### src/rtl/mips_pkg.sv
// Shared encodings for the multi-cycle MIPS controller: opcodes, datapath
// select codes, FSM state encodings and the per-state control word.
package mips_pkg;

    localparam logic [5:0] OP_RTYPE    = 6'b000000;
    localparam logic [5:0] OP_SPECIAL2 = 6'b011100;
    localparam logic [5:0] OP_LW       = 6'b100011;
    localparam logic [5:0] OP_SW       = 6'b101011;
    localparam logic [5:0] OP_BEQ      = 6'b000100;
    localparam logic [5:0] OP_ADDI     = 6'b001000;
    localparam logic [5:0] OP_J        = 6'b000010;

    localparam logic [2:0] ALU_OP_ADD   = 3'b000;
    localparam logic [2:0] ALU_OP_SUB   = 3'b001;
    localparam logic [2:0] ALU_OP_RTYPE = 3'b010;

    localparam logic [1:0] ALUSRCB_B       = 2'b00;
    localparam logic [1:0] ALUSRCB_FOUR    = 2'b01;
    localparam logic [1:0] ALUSRCB_IMM     = 2'b10;
    localparam logic [1:0] ALUSRCB_IMM_SH2 = 2'b11;

    localparam logic [1:0] PCSRC_ALU    = 2'b00;
    localparam logic [1:0] PCSRC_ALUOUT = 2'b01;
    localparam logic [1:0] PCSRC_JUMP   = 2'b10;

    // FETCH must stay 0 so the debug port reads FETCH while held in reset.
    typedef enum logic [3:0] {
        S_FETCH     = 4'd0,
        S_DECODE    = 4'd1,
        S_MEM_ADDR  = 4'd2,
        S_MEM_RD    = 4'd3,
        S_MEM_WB    = 4'd4,
        S_MEM_WR    = 4'd5,
        S_R_EXEC    = 4'd6,
        S_R_WB      = 4'd7,
        S_ADDI_EXEC = 4'd8,
        S_ADDI_WB   = 4'd9,
        S_BRANCH    = 4'd10,
        S_JUMP      = 4'd11
    } state_t;

    typedef struct packed {
        logic       i_or_d;
        logic       mem_read;
        logic       mem_write;
        logic       ir_write;
        logic       reg_dst;
        logic       mem_to_reg;
        logic       reg_write;
        logic       alu_src_a;
        logic [1:0] alu_src_b;
        logic [2:0] alu_op;
        logic [1:0] pc_source;
        logic       pc_write;
        logic       pc_write_cond;
        logic       retire;
        logic       mem_wait;
    } ctrl_t;

endpackage

### src/rtl/mips_multicycle_ctrl_if.sv
// Controller <-> datapath bundle: opcode/flags/memory handshake in, control word out.
interface mips_multicycle_ctrl_if #(
    parameter int CNT_W = 32
);
    logic [5:0]       op;
    logic             zero;
    logic             mem_ready;
    logic             pc_en;
    logic             i_or_d;
    logic             mem_read;
    logic             mem_write;
    logic             ir_write;
    logic             reg_dst;
    logic             mem_to_reg;
    logic             reg_write;
    logic             alu_src_a;
    logic [1:0]       alu_src_b;
    logic [2:0]       alu_op;
    logic [1:0]       pc_source;
    logic             illegal_op;
    logic [CNT_W-1:0] instr_count;
    logic [3:0]       state_dbg;

    modport master (
        input  op, zero, mem_ready,
        output pc_en, i_or_d, mem_read, mem_write, ir_write, reg_dst, mem_to_reg,
               reg_write, alu_src_a, alu_src_b, alu_op, pc_source, illegal_op,
               instr_count, state_dbg
    );

    modport slave (
        output op, zero, mem_ready,
        input  pc_en, i_or_d, mem_read, mem_write, ir_write, reg_dst, mem_to_reg,
               reg_write, alu_src_a, alu_src_b, alu_op, pc_source, illegal_op,
               instr_count, state_dbg
    );
endinterface

### src/rtl/mips_ctrl_decode.sv
// Purely combinational state -> control word decode; handshake gating is
// applied by the FSM using the mem_wait flag.
module mips_ctrl_decode
    import mips_pkg::*;
(
    input  state_t state,
    output ctrl_t  ctrl
);
    always_comb begin
        ctrl = '0;
        case (state)
            S_FETCH: begin
                ctrl.mem_read  = 1'b1;
                ctrl.alu_src_b = ALUSRCB_FOUR;
                ctrl.alu_op    = ALU_OP_ADD;
                ctrl.pc_source = PCSRC_ALU;
                ctrl.ir_write  = 1'b1;
                ctrl.pc_write  = 1'b1;
                ctrl.mem_wait  = 1'b1;
            end
            S_DECODE: begin
                ctrl.alu_src_b = ALUSRCB_IMM_SH2;
                ctrl.alu_op    = ALU_OP_ADD;
            end
            S_MEM_ADDR, S_ADDI_EXEC: begin
                ctrl.alu_src_a = 1'b1;
                ctrl.alu_src_b = ALUSRCB_IMM;
                ctrl.alu_op    = ALU_OP_ADD;
            end
            S_MEM_RD: begin
                ctrl.mem_read = 1'b1;
                ctrl.i_or_d   = 1'b1;
                ctrl.mem_wait = 1'b1;
            end
            S_MEM_WB: begin
                ctrl.reg_write  = 1'b1;
                ctrl.mem_to_reg = 1'b1;
                ctrl.retire     = 1'b1;
            end
            S_MEM_WR: begin
                ctrl.mem_write = 1'b1;
                ctrl.i_or_d    = 1'b1;
                ctrl.mem_wait  = 1'b1;
                ctrl.retire    = 1'b1;
            end
            S_R_EXEC: begin
                ctrl.alu_src_a = 1'b1;
                ctrl.alu_src_b = ALUSRCB_B;
                ctrl.alu_op    = ALU_OP_RTYPE;
            end
            S_R_WB: begin
                ctrl.reg_write = 1'b1;
                ctrl.reg_dst   = 1'b1;
                ctrl.retire    = 1'b1;
            end
            S_ADDI_WB: begin
                ctrl.reg_write = 1'b1;
                ctrl.retire    = 1'b1;
            end
            S_BRANCH: begin
                ctrl.alu_src_a     = 1'b1;
                ctrl.alu_src_b     = ALUSRCB_B;
                ctrl.alu_op        = ALU_OP_SUB;
                ctrl.pc_write_cond = 1'b1;
                ctrl.pc_source     = PCSRC_ALUOUT;
                ctrl.retire        = 1'b1;
            end
            S_JUMP: begin
                ctrl.pc_write  = 1'b1;
                ctrl.pc_source = PCSRC_JUMP;
                ctrl.retire    = 1'b1;
            end
            default: ;
        endcase
    end
endmodule

### src/rtl/mips_multicycle_ctrl.sv
// Multi-cycle MIPS control FSM: state register, opcode-driven sequencing,
// memory-ready stalls and a retired-instruction counter.
module mips_multicycle_ctrl
    import mips_pkg::*;
#(
    parameter int CNT_W = 32
)
(
    input  logic                    clk,
    input  logic                    rst_n,
    mips_multicycle_ctrl_if.master  bus
);
    state_t           state;
    state_t           state_next;
    ctrl_t            ctrl;
    logic             advance;
    logic             illegal;
    logic             pc_write;
    logic [CNT_W-1:0] count;

    mips_ctrl_decode u_decode (
        .state (state),
        .ctrl  (ctrl)
    );

    // Memory-bound states only make progress (and commit) once mem_ready is seen.
    assign advance  = !ctrl.mem_wait || bus.mem_ready;
    assign pc_write = ctrl.pc_write && advance;

    always_ff @(posedge clk or negedge rst_n) begin
        if (!rst_n) begin
            state <= S_FETCH;
        end else begin
            state <= state_next;
        end
    end

    always_comb begin
        state_next = S_FETCH;
        illegal    = 1'b0;
        case (state)
            S_FETCH:     state_next = advance ? S_DECODE : S_FETCH;
            S_DECODE: begin
                case (bus.op)
                    OP_RTYPE, OP_SPECIAL2: state_next = S_R_EXEC;
                    OP_LW, OP_SW:          state_next = S_MEM_ADDR;
                    OP_BEQ:                state_next = S_BRANCH;
                    OP_ADDI:               state_next = S_ADDI_EXEC;
                    OP_J:                  state_next = S_JUMP;
                    default: begin
                        state_next = S_FETCH;
                        illegal    = 1'b1;
                    end
                endcase
            end
            S_MEM_ADDR:  state_next = (bus.op == OP_LW) ? S_MEM_RD : S_MEM_WR;
            S_MEM_RD:    state_next = advance ? S_MEM_WB : S_MEM_RD;
            S_MEM_WR:    state_next = advance ? S_FETCH : S_MEM_WR;
            S_R_EXEC:    state_next = S_R_WB;
            S_ADDI_EXEC: state_next = S_ADDI_WB;
            default:     state_next = S_FETCH;
        endcase
    end

    always_ff @(posedge clk or negedge rst_n) begin
        if (!rst_n) begin
            count <= '0;
        end else if (ctrl.retire && advance) begin
            count <= count + {{(CNT_W-1){1'b0}}, 1'b1};
        end
    end

    // Every output is forced low while reset is held, including FETCH's read request.
    assign bus.pc_en       = rst_n && (pc_write || (ctrl.pc_write_cond && bus.zero));
    assign bus.i_or_d      = rst_n && ctrl.i_or_d;
    assign bus.mem_read    = rst_n && ctrl.mem_read;
    assign bus.mem_write   = rst_n && ctrl.mem_write;
    assign bus.ir_write    = rst_n && ctrl.ir_write && advance;
    assign bus.reg_dst     = rst_n && ctrl.reg_dst;
    assign bus.mem_to_reg  = rst_n && ctrl.mem_to_reg;
    assign bus.reg_write   = rst_n && ctrl.reg_write;
    assign bus.alu_src_a   = rst_n && ctrl.alu_src_a;
    assign bus.alu_src_b   = rst_n ? ctrl.alu_src_b : 2'b00;
    assign bus.alu_op      = rst_n ? ctrl.alu_op : 3'b000;
    assign bus.pc_source   = rst_n ? ctrl.pc_source : 2'b00;
    assign bus.illegal_op  = rst_n && illegal;
    assign bus.instr_count = count;
    assign bus.state_dbg   = rst_n ? state : S_FETCH;

endmodule

### src/flat_wrapper.sv
// flat-port wrapper written by rule: the top's interface ports become plain ports
module mips_multicycle_ctrl_flat import mips_pkg::*;
#(
    parameter int CNT_W = 32
)
  (clk, rst_n, bus_op, bus_zero, bus_mem_ready, bus_pc_en, bus_i_or_d, bus_mem_read, bus_mem_write, bus_ir_write, bus_reg_dst, bus_mem_to_reg, bus_reg_write, bus_alu_src_a, bus_alu_src_b, bus_alu_op, bus_pc_source, bus_illegal_op, bus_instr_count, bus_state_dbg);
  mips_multicycle_ctrl_if #(.CNT_W(CNT_W)) bus_i ();
  input  logic clk;
  input  logic rst_n;
  input wire logic [$bits(bus_i.op)-1:0] bus_op;
  input wire logic [$bits(bus_i.zero)-1:0] bus_zero;
  input wire logic [$bits(bus_i.mem_ready)-1:0] bus_mem_ready;
  output wire logic [$bits(bus_i.pc_en)-1:0] bus_pc_en;
  output wire logic [$bits(bus_i.i_or_d)-1:0] bus_i_or_d;
  output wire logic [$bits(bus_i.mem_read)-1:0] bus_mem_read;
  output wire logic [$bits(bus_i.mem_write)-1:0] bus_mem_write;
  output wire logic [$bits(bus_i.ir_write)-1:0] bus_ir_write;
  output wire logic [$bits(bus_i.reg_dst)-1:0] bus_reg_dst;
  output wire logic [$bits(bus_i.mem_to_reg)-1:0] bus_mem_to_reg;
  output wire logic [$bits(bus_i.reg_write)-1:0] bus_reg_write;
  output wire logic [$bits(bus_i.alu_src_a)-1:0] bus_alu_src_a;
  output wire logic [$bits(bus_i.alu_src_b)-1:0] bus_alu_src_b;
  output wire logic [$bits(bus_i.alu_op)-1:0] bus_alu_op;
  output wire logic [$bits(bus_i.pc_source)-1:0] bus_pc_source;
  output wire logic [$bits(bus_i.illegal_op)-1:0] bus_illegal_op;
  output wire logic [$bits(bus_i.instr_count)-1:0] bus_instr_count;
  output wire logic [$bits(bus_i.state_dbg)-1:0] bus_state_dbg;
  assign bus_i.op = bus_op;
  assign bus_i.zero = bus_zero;
  assign bus_i.mem_ready = bus_mem_ready;
  assign bus_pc_en = bus_i.pc_en;
  assign bus_i_or_d = bus_i.i_or_d;
  assign bus_mem_read = bus_i.mem_read;
  assign bus_mem_write = bus_i.mem_write;
  assign bus_ir_write = bus_i.ir_write;
  assign bus_reg_dst = bus_i.reg_dst;
  assign bus_mem_to_reg = bus_i.mem_to_reg;
  assign bus_reg_write = bus_i.reg_write;
  assign bus_alu_src_a = bus_i.alu_src_a;
  assign bus_alu_src_b = bus_i.alu_src_b;
  assign bus_alu_op = bus_i.alu_op;
  assign bus_pc_source = bus_i.pc_source;
  assign bus_illegal_op = bus_i.illegal_op;
  assign bus_instr_count = bus_i.instr_count;
  assign bus_state_dbg = bus_i.state_dbg;
  mips_multicycle_ctrl #(.CNT_W(CNT_W)) u_core (.clk(clk), .rst_n(rst_n), .bus(bus_i));
endmodule
### config.mk
export PLATFORM = asap7
export DESIGN_NAME = mips_multicycle_ctrl_flat
export DESIGN_NICKNAME = d
export VERILOG_FILES = /design/src/rtl/mips_pkg.sv /design/src/rtl/mips_multicycle_ctrl_if.sv /design/src/rtl/mips_ctrl_decode.sv /design/src/rtl/mips_multicycle_ctrl.sv /design/src/flat_wrapper.sv
export SDC_FILE = /design/constraint.sdc
export NUM_CORES = 1
export LEC_CHECK = 0
export BUFFER_PORTS_ARGS = -buffer_cell BUFx2_ASAP7_75t_R
export CAP_MARGIN = 30
export CORE_AREA = 1 1 12 6.8
export CORNER = BC
export DETAILED_ROUTE_END_ITERATION = 7
export DIE_AREA = 0 0 13 7.8
export PLACE_DENSITY = 0.85
export SLEW_MARGIN = 20
export SYNTH_ARGS = -nofsm -noshare
export SYNTH_HDL_FRONTEND = slang
export SYNTH_SLANG_ARGS = --single-unit
### constraint.sdc
# times in ps, capacitances in fF
create_clock -name clk -period 470 [get_ports clk]
set_input_delay 141 -clock clk [delete_from_list [all_inputs] [get_ports clk]]
set_output_delay 141 -clock clk [all_outputs]
set_load 0.5 [all_outputs]
# --- Word-level counts from Yosys, hierarchy flattened ---
# Cells that the tools add are included.
totals:
  register_bits: 36
  latchBits: 0
  ramBits: 0
  mem_bits_ro: 0
  wordCells: 76
  n_memories: 0
op_classes:
  addsub: 1
  n_mul: 0
  div_mod_pow: 0
  n_lt_le_gt_ge: 0
  eq_ne: 17
  shifts: 0
  n_mux: 26
  n_bitwise: 0
  reduce_logical: 30
op_table:
  columns: ["op", "n"]
  rows:
  - ["32-bit by 1-bit adder with 32-bit output, second input constant", 1]
  - ["4-bit case mux with 7 select lines", 1]
  - ["5-bit case mux with 5 select lines", 1]
  - ["4-bit case mux with 5 select lines", 1]
  - ["4-bit by 3-bit equality test with 1-bit output, second input constant", 4]
  - ["4-bit equality test, second input constant", 4]
  - ["1-bit two-way mux", 15]
  - ["1-bit logical AND", 14]
  - ["6-bit equality test, second input constant", 2]
  - ["3-bit two-way mux", 4]
  - ["2-bit OR reduction", 6]
  - ["4-bit by 2-bit equality test with 1-bit output, second input constant", 2]
  - ["7-bit OR reduction", 1]
  - ["6-bit by 2-bit equality test with 1-bit output, second input constant", 1]
  - ["6-bit by 3-bit equality test with 1-bit output, second input constant", 1]
  - ["6-bit by 4-bit equality test with 1-bit output, second input constant", 1]
  - ["6-bit by 5-bit equality test with 1-bit output, second input constant", 1]
  - ["6-bit zero test", 1]
  - ["3-bit OR reduction", 2]
  - ["6-bit OR reduction", 1]
  - ["4-bit by 1-bit equality test with 1-bit output, second input constant", 1]
  - ["4-bit zero test", 1]
  - ["2-bit two-way mux", 2]
  - ["4-bit two-way mux", 1]
  - ["other kinds (4)", 5]

# --- Depth between registers and ports, before layout ---
# Gate-level depths: netlist (run 1).
depth:
  word_depth: 8
  ltp_mapped: 7
  depth_no_buf: 5

# --- By module ---
# Synthesis (run 1) repeated with hierarchy kept, for this count alone.
hier_totals:
  cells_unflattened: 281
  hier_area_um2: 36.931
modules_own_cells:
  columns: ["mod", "n_inst", "cells_each", "area_per_inst_um2", "seq_area_each_um2"]
  rows:
  - ["mips_multicycle_ctrl", 1, 234, 32.353, 13.647]
  - ["mips_ctrl_decode", 1, 47, 4.578, 0.000]

# --- Least setup slack after synthesis (run 1) ---
# Ideal clock, no wire load.
synth_path:
  path_type: "input-to-output"
  from: "in bus_op[3]"
  to: "out bus_illegal_op"
  arrival_ps: 226.1
  required_ps: 329.0
  slack_ps: 102.9
  stages: 4
  path_buffers: 1
  cell_sequence: "BUFx2 -> OR3x1 -> OA211x2 -> OA21x2"
synth_between:
  elab_chain_cells: 5
synth_lines:
  columns: ["element", "line_no", "rtl"]
  rows:
  - ["from (decl)", "flat_wrapper.sv:10", "input wire logic [$bits(bus_i.op)-1:0] bus_op;"]
  - ["6-bit by 5-bit equality test with 1-bit output (tied with other cells)", "mips_multicycle_ctrl.sv:44", "case (bus.op)"]
  - ["7-bit OR reduction (no source line) (*)", null, null]
  - ["1-bit two-way mux (*)", "mips_multicycle_ctrl.sv:44", null]
  - ["1-bit two-way mux (*)", "mips_multicycle_ctrl.sv:41", "case (state)"]
  - ["1-bit logical AND (*)", "mips_multicycle_ctrl.sv:86", "assign bus.illegal_op = rst_n && illegal;"]
  - ["to (decl)", "flat_wrapper.sv:25", "output wire logic [$bits(bus_i.illegal_op)-1:0] bus_illegal_op;"]
# Mark *: on every way between the ends. The rest lies on a longest branch, timed or not.

# --- Final worst setup path (run 1) ---
layout_path:
  from: "in rst_n"
  to: "out bus_illegal_op"
layout_between:
  elab_chain_cells: 1
layout_lines:
  columns: ["element", "line_no", "rtl"]
  rows:
  - ["from (decl)", "flat_wrapper.sv:9", "input logic rst_n;"]
  - ["1-bit logical AND", "mips_multicycle_ctrl.sv:86", null]
# Every way passes these cells.

==> results.json, run 1 <==
{
  "cpPeakStageDelay_ps": 33,
  "cp_num_buf_inv": 2,
  "ys.warnings.count": 1,
  "vdd_drop_max_mv": 4.20,
  "root_buffer": "BUFx4",
  "synthSimpleGateAreaFrac_pct": 29.3,
  "min_period_ps": 402,
  "status": "finished clean",
  "grtUsagem2_pct": 23.7,
  "hold_viol_final": 0,
  "synth_seq_cells": 36,
  "r2r_setup_slack_ps": 208,
  "post-dp-hpwl_um": 558,
  "async_reset_ff_share_pct": 100,
  "area_growth_syn_to_layout_pct": 20.6,
  "row_count": 21,
  "synth_top_area_cell": "DFFASRHQNx1",
  "tritoncts": "done",
  "powerDensity_nw_per_um2": 8070,
  "firstDrtPassIters": 4,
  "setup_tns_ps": 0,
  "fin_crit_sh_pct": 85.6,
  "ios": 63,
  "fmax_ghz": 2.49,
  "rr_worst_depth": 5,
  "instances_no_fill": 392,
  "critPathArrivalTime_ps": 261,
  "path_cells": "BUFx2 -> AND3x1 -> AND4x1 -> OA21x2 -> BUFx2",
  "grt_pass1_wl_um": 1170,
  "dieArea_um2": 101,
  "initialDrtViolationCount": 84,
  "ys_types": 32,
  "setup_viol": 0,
  "start_util_pct": 56.3,
  "synth.most_common_cell": "INVx1",
  "cp_top_family": "simple AND/OR/NAND/NOR gates",
  "avgSynthCellArea_um2": 0.134,
  "core_um2": 62.2,
  "crit_path_max_fanout": 23,
  "htree_num_levels": 2,
  "yosysSeqAreaShare_pct": 39.0,
  "min_from": "u_core.bus.instr_count[31]",
  "vias_per_cell": 7.07,
  "synth_cells": 261,
  "cts_buffer_depth": 2,
  "synth_comb_area_leader": "simple AND/OR/NAND/NOR gates",
  "wl_um": 718,
  "drcViolationCount": 0,
  "cts_buffers": 5,
  "whs_path_depth": 2,
  "cts_resized": 0,
  "num_vias": 2773,
  "ant_nets": 0,
  "grt_pass1_vias": 2480,
  "antenna_cells": 0,
  "synth-compound-area-share_pct": 7.92,
  "startpoint_type": "primary input",
  "holdCritPathClass": "flop to flop",
  "worst_r2r_startpoint": "u_core.state[0]",
  "die-width_um": 13,
  "holdWs_ps": 43.4,
  "place_inst": 384,
  "grt_max_degree": 26,
  "finalClockSkew_ps": 2.41,
  "synth.top_cell.area_share_pct": 39.0,
  "synth.area.top_cells": "DFFASRHQNx1, XNOR2x2, INVx1",
  "syn_area_um2": 35.0,
  "cts_setup_buffers": 0,
  "grtUsagem3_pct": 14.6,
  "drv_slew": 0,
  "grt_overflow": 0,
  "cap_violations": 0,
  "timing.rr.end": "u_core.bus.instr_count[14]",
  "port_buffers": 61,
  "synth_xor_xnor_area_share_pct": 14.4,
  "clk_latency_ps": 41,
  "fin_nets": 359,
  "synth_common_cells": "INVx1, DFFASRHQNx1, XNOR2x2, AND2x2, AND4x1",
  "clock-sinks": 36,
  "die_height_um": 7.80,
  "slew_headroom_pct": 68.4,
  "rsz0062_at_grt": "no",
  "cts_hold_buf": 0,
  "hold_path_end": "u_core.bus.instr_count[31]",
  "busiest_layer": "M2",
  "synth_fa_ha_area_share_pct": 0,
  "drive_above_1_share_pct": 36.3,
  "endpoint_kind": "primary output",
  "path_common_cell": "BUFx2",
  "grt_usage_pct": 8.85,
  "grt_util_m4_pct": 3.40,
  "synth_flop_cell": "DFFASRHQNx1",
  "gp_congestion": 0.545,
  "cp_slowest_cell": "BUFx2",
  "worstMarginPinSlew_ps": 101,
  "p_leak_uw": 0.0250,
  "wl_per_cell_um": 1.83,
  "cp.required_ps": 329,
  "crit_type": "primary input to primary output",
  "clk_pin_slew_ps": 16
}
==> worst max-delay path by stage <==
stage	end	startpoint	cells after the start	slack, ps
after detailed placement	bus_illegal_op	rst_n	5	69
after CTS	bus_illegal_op	rst_n	5	69
after global routing	bus_illegal_op	rst_n	5	62
after global placement	bus_illegal_op	rst_n	5	70
final	bus_illegal_op	rst_n	5	68
after floorplan	bus_illegal_op	bus_op[3]	4	103
==> per-layer routing <==
metal / routed length (um) / part of all wire [%] / up-vias
M7: 0 / 0 / -
M6: 0 / 0 / 0
M5: 25 / 3.5 / 0
M4: 119 / 17 / 38
M3: 297 / 41 / 273
M2: 277 / 39 / 1445
M1: - / - / 1017
==> cell type report <==
| class | count | area [um^2] |
|---|---|---|
| Inverter | 44 | 1.94 |
| Fill cell | 319 | 20.0 |
| Tie cell | 37 | 1.62 |
| Multi-Input combinational cell | 163 | 18.1 |
| Timing Repair Buffer | 62 | 4.53 |
| Sequential cell | 36 | 13.6 |
| Tap cell | 42 | 1.22 |
| Clock buffer | 8 | 1.15 |
==> sequential cells by signal, summed over array words and instances, names as in the netlist <==
register / flops
u_core.state: 4
u_core.bus.instr_count: 32
==> power breakdown <==
part	leakage, uW	switching (uW)	internal, uW
Combinational	0.0199	58.7	59.3
Sequential	0.00411	20.0	100
Clock	0.000989	38.6	63.5
==> through the flow <==
step | setup slack [ps] | utilization, % | area, um^2 | power (uW)
2_1_floorplan | 103 | - | 36.5 | 214
3_3_place_gp | 69.6 | 66.0 | 41.0 | 238
3_5_place_dp | 69.0 | 66.0 | 41.0 | 240
4_1_cts | 69.0 | 67.8 | 42.2 | 340
5_1_grt | 62.1 | 67.8 | 42.2 | 350
6_report | 67.7 | 67.8 | 42.2 | 340
==> cells in the final DEF, fill, tap and decap left out, drive strengths merged, types with 2 or more instances in the layout <==
master,instances
AND2,19
AND3,13
AND4,15
AO21,10
AO22,2
AO32,2
BUF,70
DFFASRHQN,36
INV,44
NAND2,9
NOR2,5
OA21,2
OA211,4
OAI21,5
OR2,2
OR3,14
OR4,14
OR5,12
TIEHI,36
XNOR2,30
==> logic make-up (layout without fill, tap and decap cells) <==
family / count (synthesis) / in the layout
flip-flops: 36 / 36
buffers and inverters: 60 / 114
AO/OA/AOI/OAI: 26 / 26
AND/OR/NAND/NOR: 106 / 106
XOR/XNOR: 31 / 31
other: 2 / 37
==> tightest hold or removal path, stage by stage, from the launching register on <==
cell and delay, ps:
DFFASRHQNx1 40, INVx1 10, XNOR2x1 7
Power figures use the tool's default switching activity.
==> run 2: changes to the inputs <==
--- a/config.mk
+++ b/config.mk
@@ -5,13 +5,14 @@
 export SDC_FILE = /design/constraint.sdc
 export NUM_CORES = 1
 export LEC_CHECK = 0
+export ABC_AREA = 1
 export BUFFER_PORTS_ARGS = -buffer_cell BUFx2_ASAP7_75t_R
 export CAP_MARGIN = 30
-export CORE_AREA = 1 1 12 6.8
+export CORE_AREA = 1 1 13 7.3
 export CORNER = BC
 export DETAILED_ROUTE_END_ITERATION = 7
-export DIE_AREA = 0 0 13 7.8
-export PLACE_DENSITY = 0.85
+export DIE_AREA = 0 0 14 8.3
+export PLACE_DENSITY = 0.86
 export SLEW_MARGIN = 20
 export SYNTH_ARGS = -nofsm -noshare
 export SYNTH_HDL_FRONTEND = slang
==> run 2 against run 1 <==
Against the previous run: hold slack got worse by 4.9 ps; core utilization rose by 0.31 points; cell count is 28% higher; combinational power rose by 17%; highest routed layer unchanged.
==> results.json, run 2 <==
{
  "status": "finished clean",
  "critPathArrivalTime_ps": 263,
  "vdd_drop_max_mv": 3.82,
  "yosysSeqAreaShare_pct": 31.9,
  "fmax_ghz": 2.47,
  "cpPeakStageDelay_ps": 35,
  "synth_xor_xnor_area_share_pct": 7.15,
  "synth_seq_cells": 36,
  "grt_pass1_vias": 2946,
  "clk_pin_slew_ps": 17,
  "synth_comb_area_leader": "simple AND/OR/NAND/NOR gates",
  "cp_num_buf_inv": 3,
  "vias_per_cell": 6.56,
  "mostFrequentLayoutCells": "NOR2x1, BUFx2, INVx1, NAND2x1",
  "die_height_um": 8.30,
  "slew_headroom_pct": 79.4,
  "crit_path_max_fanout": 15,
  "num_vias": 3279,
  "antenna_cells": 0,
  "cts_setup_buffers": 0,
  "fin_nets": 463,
  "drcViolationCount": 0,
  "grt_pass1_wl_um": 1370,
  "tritoncts": "done",
  "synth.most_common_cell": "NOR2x1",
  "cap_violations": 0,
  "clk_latency_ps": 41,
  "drv_slew": 0,
  "synth_common_cells": "NOR2x1, INVx1, NAND2x1, DFFASRHQNx1, AND3x1",
  "endpoint_kind": "primary output",
  "synth.area.top_cells": "DFFASRHQNx1, NOR2x1, NAND2x1",
  "fin_crit_sh_pct": 86.0,
  "layout_commonest_cell": "NOR2x1",
  "path_common_cell": "BUFx2",
  "cts_buffer_depth": 2,
  "worstMarginPinSlew_ps": 65.9,
  "die-width_um": 14,
  "synthSimpleGateAreaFrac_pct": 41.1,
  "area_growth_syn_to_layout_pct": 18.0,
  "avgSynthCellArea_um2": 0.121,
  "min_period_ps": 404,
  "cts_resized": 0,
  "syn_area_um2": 42.8,
  "port_buffers": 61,
  "grt_max_degree": 19,
  "post-dp-hpwl_um": 725,
  "core_um2": 74.1,
  "root_buffer": "BUFx4",
  "cp_top_family": "buffers and inverters",
  "grt_overflow": 0,
  "layout_setup_ws_ps": 65.8,
  "wl_um": 872,
  "drive_above_1_share_pct": 26.7,
  "synth-compound-area-share_pct": 10.9,
  "ant_nets": 0,
  "rsz0062_at_grt": "no",
  "largest_register_ffs": 32,
  "gp_congestion": 0.598,
  "dieArea_um2": 116,
  "synth.top_cell.area_share_pct": 31.9,
  "setup_viol": 0,
  "synth_top_area_cell": "DFFASRHQNx1",
  "synth_flop_cell": "DFFASRHQNx1",
  "cts_hold_buf": 0,
  "powerDensity_nw_per_um2": 6550,
  "ys.warnings.count": 1,
  "path_cells": "BUFx2 -> INVx1 -> NOR2x1 -> AND3x1 -> BUFx2",
  "clock-sinks": 36,
  "ys_types": 33,
  "synth_cells": 354,
  "holdCritPathClass": "flop to flop",
  "initialDrtViolationCount": 50,
  "ios": 63,
  "cts_buffers": 5,
  "grt_usage_pct": 9.28,
  "async_reset_ff_share_pct": 100,
  "crit_type": "primary input to primary output",
  "start_util_pct": 57.8,
  "startpoint_type": "primary input",
  "synth_fa_ha_area_share_pct": 0,
  "firstDrtPassIters": 3,
  "place_ws_ps": 69.4,
  "row_count": 23,
  "cp.required_ps": 329,
  "wl_per_cell_um": 1.74,
  "hold_viol_final": 0,
  "finalClockSkew_ps": 2.33,
  "p_leak_uw": 0.0289,
  "htree_num_levels": 2,
  "setup_tns_ps": 0,
  "cp_slowest_cell": "INVx1"
}
==> run 2: cell types whose count changed in the layout (fill, tap and decap cells not counted), sizes merged, moves of 6 or more <==
cell / delta
AND3: +6
AND4: -13
AOI21: +12
INV: +21
NAND2: +47
NAND3: +9
NOR2: +61
NOR3: +7
OAI21: +8
OR3: -14
OR4: -13
OR5: -12
XNOR2: -30
XOR2: +18
==> run 2: cell families after synthesis <==
group / Yosys count
compound gates: 42
flops: 36
simple gates: 182
xor+xnor: 19
buf+inv: 73
other cells: 2
==> run 2: through the flow <==
step	total power (uW)	util (%)	hold WS, ps	area, um^2	instances
after detailed placement	253	67.0	38.4	49.7	492
after floorplan	223	-	36.9	44.3	389
after global routing	341	68.1	39.7	50.5	500
final	331	68.1	38.6	50.5	500
after CTS	330	68.1	38.6	50.5	500
after global placement	251	66.8	37.9	49.5	491
==> run 2: area by class of cell <==
| type | count | area (um^2) |
|---|---|---|
| Multi-Input combinational cell | 243 | 25.3 |
| Fill cell | 401 | 23.6 |
| Sequential cell | 36 | 13.6 |
| Timing Repair Buffer | 65 | 4.86 |
| Inverter | 65 | 2.90 |
| Tie cell | 37 | 1.62 |
| Tap cell | 46 | 1.34 |
| Clock buffer | 8 | 0.831 |
==> run 2: final timing paths <==
| path | cells after the start | start | slack, ps | to |
|---|---|---|---|---|
| hold reg to reg | 1 | u_core.bus.instr_count[27] | 39 | u_core.bus.instr_count[27] |
| setup reg to reg | 9 | u_core.state[1] | 188 | u_core.bus.instr_count[25] |
| hold / removal | 1 | u_core.bus.instr_count[27] | 39 | u_core.bus.instr_count[27] |
| min in group asynchronous | 1 | rst_n | 99 | u_core.state[2] |
| setup / recovery | 5 | rst_n | 66 | bus_reg_dst |
| max in group asynchronous | 2 | rst_n | 320 | u_core.bus.instr_count[12] |
==> run 2: power breakdown <==
part | switching [uW] | total, uW | internal [uW]
Clock | 39.0 | 79.4 | 40.4
Combinational | 78.2 | 138 | 59.6
Sequential | 13.4 | 114 | 100
==> run 2: worst register-to-register path, stage delays in order, from the launching register on <==
cell	delay, ps
DFFASRHQNx1	63
INVx2	13
NOR2x1	20
NAND2x2	25
NAND3x1	11
AOI21x1	33
BUFx6f	25
BUFx3	36
NAND3x1	18
XOR2x2	26
==> run 2: per-layer routing <==
metal / vias up / GRT usage (%) / wire length [um] / share of wire, %
M2: 1716 / 23.0 / 338 / 39
M4: 49 / 4.42 / 134 / 15
M1: 1240 / - / - / -
M7: - / 0 / 0 / 0
M5: 0 / 2.02 / 27 / 3.1
M3: 274 / 16.2 / 370 / 42
M6: 0 / 0 / 0 / 0
==> run 3: changes to the inputs <==
--- a/config.mk
+++ b/config.mk
@@ -8,11 +8,13 @@
 export ABC_AREA = 1
 export BUFFER_PORTS_ARGS = -buffer_cell BUFx2_ASAP7_75t_R
 export CAP_MARGIN = 30
-export CORE_AREA = 1 1 13 7.3
+export CORE_AREA = 1 1 12.8 7.2
 export CORNER = BC
+export CTS_BUF_LIST = BUFx2_ASAP7_75t_R
 export DETAILED_ROUTE_END_ITERATION = 7
-export DIE_AREA = 0 0 14 8.3
-export PLACE_DENSITY = 0.86
+export DIE_AREA = 0 0 13.8 8.2
+export PLACE_DENSITY = 0.88
+export RECOVER_POWER = 25
 export SLEW_MARGIN = 20
 export SYNTH_ARGS = -nofsm -noshare
 export SYNTH_HDL_FRONTEND = slang
==> run 3 against run 2 <==
Against the previous run: clock power shrank 30%; sequential share of layout area up 0.35 points; core utilization rose by 3.2 points; power decreased by 7.9%; first-iteration DRC count increased by 46%; cell count fell by 1.0%; sequential cell count unchanged; clock-buffer cell count fell by 2; die area is 2.6% lower; critical path depth unchanged; largest cell class unchanged; largest power group unchanged.
==> results.json, run 3 (same netlist as run 2, synthesis figures left out) <==
{
  "wl_m3_um": 365,
  "dieArea_um2": 113,
  "cp_slowest_cell": "INVx1",
  "register_area_um2": 13.6,
  "vdd_drop_max_mv": 3.27,
  "drive_above_1_share_pct": 26.2,
  "fin_crit_sh_pct": 89.4,
  "drcViolationCount": 0,
  "hold_viol_final": 0,
  "timing.rr.end": "u_core.bus.instr_count[7]",
  "layout_commonest_cell": "BUFx2",
  "tritoncts": "done",
  "finalClockSkew_ps": 3.53,
  "fin_nets": 461,
  "critPathArrivalTime_ps": 279,
  "worst_r2r_startpoint": "u_core.state[1]",
  "cts_hold_buf": 0,
  "row_count": 22,
  "status": "finished clean",
  "htree_num_levels": 2,
  "num_vias": 3282,
  "clk_latency_ps": 39,
  "port_buffers": 61,
  "multi_input_area_um2": 25.3,
  "crit_start": "rst_n",
  "wl_m4_um": 116,
  "clock-sinks": 36,
  "wl_m2_um": 368,
  "wl_um": 881,
  "rr_worst_depth": 8,
  "r2r_setup_slack_ps": 212,
  "firstDrtPassIters": 4,
  "hold_path_end": "u_core.bus.instr_count[27]",
  "ant_nets": 0,
  "crit_type": "primary input to primary output",
  "die-width_um": 13.8,
  "n_fill_cell": 360,
  "endpoint_kind": "primary output",
  "largest_register_ffs": 32,
  "grt_pass1_vias": 2928,
  "core_um2": 69.9,
  "path_cells": "BUFx2 -> INVx1 -> NOR2x1 -> AND3x1 -> BUFx2",
  "initialDrtViolationCount": 73,
  "whs_path_depth": 1,
  "min_from": "u_core.bus.instr_count[27]",
  "mostFrequentLayoutCells": "BUFx2, NOR2x1, INVx1, NAND2x1",
  "cts_resized": 0,
  "min_period_ps": 420,
  "cts_buffer_depth": 2,
  "fmax_ghz": 2.38,
  "p_leak_uw": 0.0283,
  "crit_path_max_fanout": 23,
  "place_ws_ps": 51.5,
  "clk_pin_slew_ps": 25,
  "cpPeakStageDelay_ps": 40,
  "gp_congestion": 0.586,
  "worstMarginPinSlew_ps": 95.1,
  "setup_viol": 0,
  "cp_num_buf_inv": 3,
  "startpoint_type": "primary input",
  "post-dp-hpwl_um": 728,
  "holdCritPathClass": "flop to flop",
  "setup_tns_ps": 0,
  "grt_overflow": 0,
  "grt_pass1_wl_um": 1400,
  "drv_slew": 0,
  "wl_per_cell_um": 1.78,
  "path_common_cell": "BUFx2",
  "cp_top_family": "buffers and inverters",
  "cts_buffers": 5,
  "start_util_pct": 61.2,
  "antenna_cells": 0,
  "root_buffer": "BUFx2",
  "cap_violations": 0,
  "cts_setup_buffers": 0,
  "grt_usage_pct": 9.77,
  "slew_headroom_pct": 70.3,
  "layout_setup_ws_ps": 49.6,
  "cp.required_ps": 329,
  "grt_max_degree": 35,
  "ios": 63,
  "powerDensity_nw_per_um2": 6110,
  "rsz0062_at_grt": "no",
  "area_growth_syn_to_layout_pct": 16.5,
  "die_height_um": 8.20,
  "vias_per_cell": 6.63
}
-- run 3: how the worst max path moves through the flow --
stage                                 to  depth (start not counted)
after floorplan           bus_mem_to_reg                          4
after global placement    bus_mem_to_reg                          5
after detailed placement  bus_mem_to_reg                          5
after CTS                 bus_mem_to_reg                          5
after global routing      bus_mem_to_reg                          5
final                     bus_mem_to_reg                          5
-- run 3: area by class of cell --
type,instances,area share (%)
Inverter,65,5.82
Clock inverter,1,0.117
Tap cell,44,2.57
Multi-Input combinational cell,243,50.8
Timing Repair Buffer,63,9.24
Clock buffer,6,0.877
Tie cell,37,3.25
Sequential cell,36,27.4
-- run 3: worst reg2reg max path: cells and delay by family, from the launching register on --
family,cells,stage delay [ps]
buffers and inverters,2,60
AO/OA/AOI/OAI,1,15
AND/OR/NAND/NOR,4,84
flip-flops,1,64
XOR/XNOR,1,25
-- run 3: metrics by stage --
stage / std cells / utilization, % / cell area (um^2) / hold slack, ps / total power (uW)
4_1_cts: 495 / 71.3 / 49.9 / 38.9 / 305
6_report: 495 / 71.3 / 49.9 / 39.4 / 305
2_1_floorplan: 389 / - / 44.3 / 36.9 / 223
3_3_place_gp: 488 / 70.6 / 49.4 / 38.0 / 250
3_5_place_dp: 488 / 70.6 / 49.4 / 38.6 / 252
5_1_grt: 495 / 71.3 / 49.9 / 40.4 / 316
-- run 3: routing by layer --
metal  vias to the layer above  track usage (%)  part of all wire [%]
M7                           -                0                     0
M6                           0                0                     0
M5                           0             2.65                   3.5
M4                          53             3.18                    13
M3                         276             16.0                    41
M2                        1718             26.4                    42
M1                        1235                -                     -
-- run 3: power by group --
group | switching (uW) | leakage (uW) | total, uW | internal (uW)
combinational | 78.2 | 0.0239 | 136 | 58.0
sequential | 13.2 | 0.00409 | 113 | 99.8
clock | 37.8 | 0.000294 | 55.5 | 17.8
total | 129 | 0.0283 | 305 | 176
